[src/rtl/fft32_bitrev_reorder.sv]
// ---------------------------------------------------------------------------
// fft32_bitrev_reorder
//
// Output-side reader for the 32-point radix-2 FFT datapath. The butterfly
// stages deliver each frame in bit-reversed bin order. This block stores every
// frame in one of two ping-pong banks, scattering each sample to its
// bit-reversed address. It then replays the bank linearly, so frames leave in
// natural bin order (0..31) at one complex sample per cycle.
//
// Optional build macro: REORDER_CONJ_EN
//   defined   : out_i carries the saturated negation of the stored imag part
//               (complex conjugate, for IFFT via the conjugate trick).
//   undefined : out_i is the stored imag part, bit-exact.
//
// Ports
//   clk        rising-edge clock
//   rst        synchronous active-low reset
//   in_valid   input sample valid
//   in_ready   input sample can be accepted (write bank not full)
//   in_r/in_i  input real/imag, bit-reversed order, signed DATA_W
//   in_last    marks 32nd sample of a frame; used only for the framing flag
//   out_valid  output sample valid
//   out_ready  downstream accepts output
//   out_r/out_i output real/imag, natural order, signed DATA_W
//   out_idx    natural bin index of the current output
//   out_last   high with bin N-1
//   frame_err  sticky: in_last disagreed with the internal sample count
// ---------------------------------------------------------------------------
module fft32_bitrev_reorder #(
  parameter int DATA_W = 32,
  parameter int N      = 32,
  parameter int LOG2N  = 5
) (
  input  logic                     clk,
  input  logic                     rst,
  input  logic                     in_valid,
  output logic                     in_ready,
  input  logic signed [DATA_W-1:0] in_r,
  input  logic signed [DATA_W-1:0] in_i,
  input  logic                     in_last,
  output logic                     out_valid,
  input  logic                     out_ready,
  output logic signed [DATA_W-1:0] out_r,
  output logic signed [DATA_W-1:0] out_i,
  output logic [LOG2N-1:0]         out_idx,
  output logic                     out_last,
  output logic                     frame_err
);

  localparam int MEM_W = 2 * DATA_W;
  localparam logic [LOG2N-1:0] LAST_CNT = LOG2N'(N - 1);

  // Reverse the address bits: sample k of the bit-reversed stream belongs to
  // natural bin bitrev(k).
  function automatic logic [LOG2N-1:0] bitrev(input logic [LOG2N-1:0] a);
    logic [LOG2N-1:0] r;
    for (int b = 0; b < LOG2N; b++) begin
      r[b] = a[LOG2N-1-b];
    end
    return r;
  endfunction

`ifdef REORDER_CONJ_EN
  // Two's-complement negation with saturation: the most negative value has
  // no positive counterpart, so it maps to the most positive one.
  function automatic logic signed [DATA_W-1:0] neg_sat(
    input logic signed [DATA_W-1:0] v
  );
    logic signed [DATA_W-1:0] most_neg;
    most_neg = {1'b1, {(DATA_W-1){1'b0}}};
    if (v == most_neg) begin
      return {1'b0, {(DATA_W-1){1'b1}}};
    end
    return -v;
  endfunction
`endif

  // Ping-pong storage; contents are never reset.
  logic [MEM_W-1:0] mem [2][N];

  logic [1:0]       full;
  logic [1:0]       full_nxt;
  logic             wbank;
  logic             rbank;
  logic [LOG2N-1:0] wcnt;
  logic [LOG2N-1:0] rcnt;

  logic             wr_en;
  logic             wr_done;
  logic             rd_load;
  logic             rd_done;

  logic [MEM_W-1:0]         rd_word_p0;
  logic signed [DATA_W-1:0] rd_r_p0;
  logic signed [DATA_W-1:0] rd_i_p0;
  logic signed [DATA_W-1:0] rd_i_fmt_p0;

  assign in_ready = !full[wbank];
  assign wr_en    = in_valid && in_ready;
  assign wr_done  = wr_en && (wcnt == LAST_CNT);

  // The output register refills when a full bank is waiting and the current
  // word is either absent or being taken this cycle.
  assign rd_load  = full[rbank] && (!out_valid || out_ready);
  assign rd_done  = rd_load && (rcnt == LAST_CNT);

  // A write only ever completes a non-full bank and a read only ever drains a
  // full one, so the two updates always land on different banks.
  always_comb begin
    full_nxt = full;
    if (wr_done) begin
      full_nxt[wbank] = 1'b1;
    end
    if (rd_done) begin
      full_nxt[rbank] = 1'b0;
    end
  end

  // ---- stage p0: scatter write into the write bank ----
  always_ff @(posedge clk) begin
    if (wr_en) begin
      mem[wbank][bitrev(wcnt)] <= {in_r, in_i};
    end
  end

  // ---- stage p0: linear fetch from the read bank ----
  assign rd_word_p0 = mem[rbank][rcnt];
  assign rd_r_p0    = rd_word_p0[MEM_W-1:DATA_W];
  assign rd_i_p0    = rd_word_p0[DATA_W-1:0];

`ifdef REORDER_CONJ_EN
  assign rd_i_fmt_p0 = neg_sat(rd_i_p0);
`else
  assign rd_i_fmt_p0 = rd_i_p0;
`endif

  // ---- stage p1: bank bookkeeping and framing flag ----
  always_ff @(posedge clk) begin
    if (!rst) begin
      full      <= 2'b00;
      wbank     <= 1'b0;
      wcnt      <= '0;
      rbank     <= 1'b0;
      rcnt      <= '0;
      frame_err <= 1'b0;
    end else begin
      full <= full_nxt;

      if (wr_en) begin
        // Framing follows the count alone; in_last only raises the flag.
        if (in_last != (wcnt == LAST_CNT)) begin
          frame_err <= 1'b1;
        end
        if (wr_done) begin
          wcnt  <= '0;
          wbank <= !wbank;
        end else begin
          wcnt <= wcnt + 1'b1;
        end
      end

      if (rd_load) begin
        if (rd_done) begin
          rcnt  <= '0;
          rbank <= !rbank;
        end else begin
          rcnt <= rcnt + 1'b1;
        end
      end
    end
  end

  // ---- stage p1: output register ----
  always_ff @(posedge clk) begin
    if (!rst) begin
      out_valid <= 1'b0;
      out_r     <= '0;
      out_i     <= '0;
      out_idx   <= '0;
      out_last  <= 1'b0;
    end else if (rd_load) begin
      out_valid <= 1'b1;
      out_r     <= rd_r_p0;
      out_i     <= rd_i_fmt_p0;
      out_idx   <= rcnt;
      out_last  <= (rcnt == LAST_CNT);
    end else if (out_valid && out_ready) begin
      out_valid <= 1'b0;
    end
  end

endmodule

[config.mk]
export PLATFORM = asap7
export DESIGN_NAME = fft32_bitrev_reorder
export DESIGN_NICKNAME = d
export VERILOG_FILES = /design/src/rtl/fft32_bitrev_reorder.sv
export SDC_FILE = /design/constraint.sdc
export NUM_CORES = 2
export LEC_CHECK = 0
export BUFFER_PORTS_ARGS = -buffer_cell BUFx2_ASAP7_75t_R
export CAP_MARGIN = 10
export CORE_MARGIN = 0.75
export CORE_UTILIZATION = 45
export CORNER = BC
export DETAILED_ROUTE_END_ITERATION = 7
export PLACE_DENSITY_LB_ADDON = 0.3
export SLEW_MARGIN = 10
export SYNTH_ARGS = -nofsm -noshare
export SYNTH_HDL_FRONTEND = slang
export SYNTH_SLANG_ARGS = --single-unit
export TNS_END_PERCENT = 20
[constraint.sdc]
# times in ps, capacitances in fF
create_clock -name clk -period 340 [get_ports clk]
set_input_delay 0 -clock clk [delete_from_list [all_inputs] [get_ports clk]]
set_output_delay 0 -clock clk [all_outputs]
set_load 1 [all_outputs]
Yosys cells after proc, flatten, opt, wreduce, memory -nomap -nowiden. Memories as Yosys holds them, arrays and structs flattened. A register that Yosys moved wholly into a read port is not among the register bits. Index checks and enable logic that the tools add are counted.

Bits in registers: 86. RAM bits: 4096. Input bits: 69. Output and inout port bits: 73. Logic and storage cells: 69. Memories: 1.

$add $sub $neg: 2. Order comparisons: 7. Equal/unequal tests: 3. Muxes and demuxes: 23. Bitwise operators: 5. Reductions and logical operators: 17.

Memory list: mem (depth 2, bits a word 2048, read ports 1, clocked after memory_dff 1, wr ports 1, line 79) `logic [MEM_W-1:0] mem [2][N];`.

Operators with widths (number): $mux W2048 (1); $bmux W64 S5 (1); $demux W64 S5 (1); $mux W64 (3); $ge A6 B6 Y1 const B (2); $not A5 Y6 (2); $mux W1 (11); $add A5 B1 Y5 const B (2); $eq A5 B5 Y1 const B (2); $mux W5 (2); $logic_and A1 B1 Y1 (8); $lt A6 B1 Y1 const B (1); $reduce_and A2 Y1 (3); $logic_not A1 Y1 (4); $lt A1 B2 Y1 const B (2); $mux W2 (2); $and A2 B2 Y2 (1); $demux W1 S1 (2); $ge A1 B1 Y1 const B (2); $not A2 Y2 (1); $or A2 B2 Y2 (1); $reduce_bool A2 Y1 (1); $logic_or A1 B1 Y1 (1); $ne A1 B1 Y1 (1).

Logic depth before layout (Yosys ltp).
Depth in word-level cells: 8. Gate-level depth with buffers: 11. Gate-level depth less buffers: 7.

Worst setup path after synthesis. No wires, ideal clock.

Kind: register to register. Start point: register wbank. End point: memory mem[0][1771] (netlist name). Setup time: 15.0 ps. Arrival: 248.8 ps. Data required time: 325.0 ps. Slack: 76.2 ps. Stages on the path, launching flop included: 11. Buffers on the path: 4. Clock period less this slack: 263.8 ps. Cell sequence: DFFHQNx1 > INVx2 > AO21x1 > BUFx3 > AND3x1 > BUFx6f > AND3x2 > AND4x2 > BUFx4f > BUFx3 > AO21x2.

Longest elaborated chain between the ends: 6.

Ends and longest elaborated chain: from (decl) (line 83) `logic wbank;`; from (signal assigned) (line 156) `wbank <= !wbank;`; $mux W1 (not written as such) (2 in series) (line 98) `assign in_ready = !full[wbank];`; $logic_not A1 Y1 (line 98); net in_ready (line 37) `output logic in_ready,`; $logic_and A1 B1 Y1 (line 99) `assign wr_en = in_valid && in_ready;`; $mux W1 (line 121) `if (wr_en) begin`; $mux W2048 (not written as such) (line 122) `mem[wbank][bitrev(wcnt)] <= {in_r, in_i};`; to (decl) (line 79).

The timed path passes the listed nets, and every way through them passes these cells. The select of a mux whose other input is x is not followed.

==> run metrics <==
fin worst setup slack=-1.904 ps; count of input and output buffers=141; core area=6135 um2; Fill cells=30,299; WL/cell=3.286 um; slowest stage delay, CP=57 ps; async set or reset register ratio after synthesis=0%; Syn Nets=22,217; Layout Nets=22,115; M2 Wirelength=29,030 um; vias=195,985; Final Power=41.73 mW; DRC errors left=0; Max-slew headroom=12.44%; TNS Setup=-2.327 ps; Yosys top cell area share=44.12%; Fin Clk Skew=15.38 ps; final hold viol count=0; flops & latches, synth=4,183; area post-placement=2762 um2; top_reg_cell synth=DFFHQNx1; uppermost routed layer=M7; CP max stage cell=DFFHQNx3; P per Cell Area=14,220 nW/um2; DRT iter0 DRCs=5,826; Ant. Diodes=0; main combinational cell family by area after synthesis=compound AO/OA/AOI/OAI gates; fraction of layout cells with a size suffix above 1=22.87%; compound-cell area share of the yosys netlist=24.98%; Clk Tree Root Cell=BUFx16f; synth unique cells=33; CTS max path bufs=4; largest net degree at the start of global routing=81; H-tree Lvls=4; Die W=79.88 um; cells after synthesis=22,148; Worst Setup Start Kind=flop; Slew @ Worst Pin=280.2 ps; top cells by area, synth=DFFHQNx1, AO21x1, NOR2x1; GPL Wtd Cong=0.5900; Post-DRT Antenna Nets=0; post-route cell area=2935 um2; Final Max Slew Viols=0; Clk Latency, worst-skew pair=115 ps; TritonCTS clock tree=done; failing checks=setup timing; Synth top cells by count=AO21x1, DFFHQNx1, NOR2x1; Hold Path Class=primary input to flop; Vias/cell=8.431; final setup vio count=2; clock sinks=4,183; CP required=445 ps; vias in the first global route=163,910; Netlist Area Pre-Place=2765 um2; hold path startpoint=in_r[7]; Finished Layout Cells=23,246; CP Class=flop to flop; FF-to-FF setup slack=-2 ps; HPWL Detailed=47,860 um; IO Pins=142; Critical Path, Cell by Cell=BUFx6f > BUFx3 > BUFx6f > OA211x2 > OA21x2 > OR4x1 > AO32x1 > OA31x2; Synth Warn #=1; outcome=complete, but fails checks; CP most frequent cell=BUFx6f; # rows=290; GRT Util Overall=13.70%; post-synthesis xor/xnor area fraction=0.02320%; grt total ovfl=0; simple-gate share of the synthesized area=21.62%; Period minus WS final=341.9 ps; worst-path maximum fanout=64; most numerous cell in the Yosys netlist=AO21x1; Seq/Total Area, Yosys=44.12%; Tcrit/Tclk final=100.6%; Max Clk Rate=2925 MHz; Post-Route WL=76,400 um; M3 WL post-DR=36,460 um; Arr. time, crit path=447 ps; Clock transition at path regs=21 ps; Critical Path End Type=flop; Max IR drop VDD=8.899 mV; wire length on M4=9322 um; total CTS buffers=214; post-synthesis adder-cell area fraction=0%; Yosys top cell by area=DFFHQNx1; DIE AREA=6381 um2; Area Growth Syn to Fin=6.162%; Synth Area per Inst=0.1248 um2; dpl cells=22,221; maxcap violations=0; DRT Pass-1 Iters=6; Leak Pwr=2073 nW; Initial Util=45.07%; die height=79.88 um; first-pass GRT wire length=106,800 um; RSZ-0062 raised after global routing=no
## per-stage QoR
stage,utilization [%],worst slack (ps),hold slack [ps]
2_1_floorplan,-,76.17,9.124
3_3_place_gp,45.02,24.98,38.12
3_5_place_dp,45.02,25.08,37.66
4_1_cts,47.83,19.70,0.06052
5_1_grt,47.84,0.5131,15.88
6_report,47.84,-1.904,17.40
## sequential cells by signal, summed over array words and instances (netlist names), 2 cells and up, named ones only
register	flops
rcnt	5
wcnt	5
out_idx	5
out_r	32
full	2
mem	4096
out_i	32
## final cells by class
cell class,count,area (um2),area share (%)
inverter,2036,89.20,3.039
sequential,4183,1220,41.56
tap,1018,29.68,1.011
multi-input combinational,13737,1293,44.05
clock inverter,55,8.048,0.2742
timing repair buffer,1874,176.8,6.024
clock buffer,343,118.7,4.045
## kinds of logic (layout without fill, tap and decap cells)
kind of cell,Yosys count,in the layout
AOI/OAI and AO/OA,6955,6955
xor gates and xnor gates,4,4
buffers and inverters,4228,4308
DFF,4183,4183
and+or+nand+nor,6778,6778
## path summary, 6_finish.rpt
kind                       to  cells after the start
hold / removal    mem[0][615]                      7
hold reg to reg       full[1]                      1
setup / recovery     out_i[7]                      8
setup reg to reg     out_i[7]                      8
## critical path, delay by kind of cell, from the launching register on
| kind | cells | cell delay, ps |
|---|---|---|
| AOI/OAI and AO/OA | 4 | 109 |
| buffers and inverters | 3 | 78 |
| DFF | 1 | 57 |
| and+or+nand+nor | 1 | 27 |
## placed cells by master (no fill, tap or decap), types with 366 or more instances in the layout
master       n
DFFHQNx1  4178
AO21x1    4248
BUFx6f     366
BUFx3      737
NAND2x1   2093
INVx1     2031
NOR2x1    4035
OA211x2   1956
OA21x2     388
BUFx2      790
## routing by layer
layer	global-route usage (%)	up-vias
M7	0.007699	-
M4	3.201	877
M2	33.65	109602
M5	1.847	18
M1	-	72699
M3	27.91	12785
M6	0.009639	4
## power by group
group / switching (mW) / internal [mW] / total (mW)
sequential: 0.593 / 19.7 / 20.3
combinational: 1.46 / 2.46 / 3.92
clock: 7.01 / 10.5 / 17.6
## what timing repair did
item                                     CTS  global route
setup buffers                              0             5
hold buffers                             621             0
gates resized for setup                    0             8
endpoints found under the hold margin   4183             0
endpoints found under the setup margin     0             7
No activity file was read; power rests on OpenSTA's default activity.
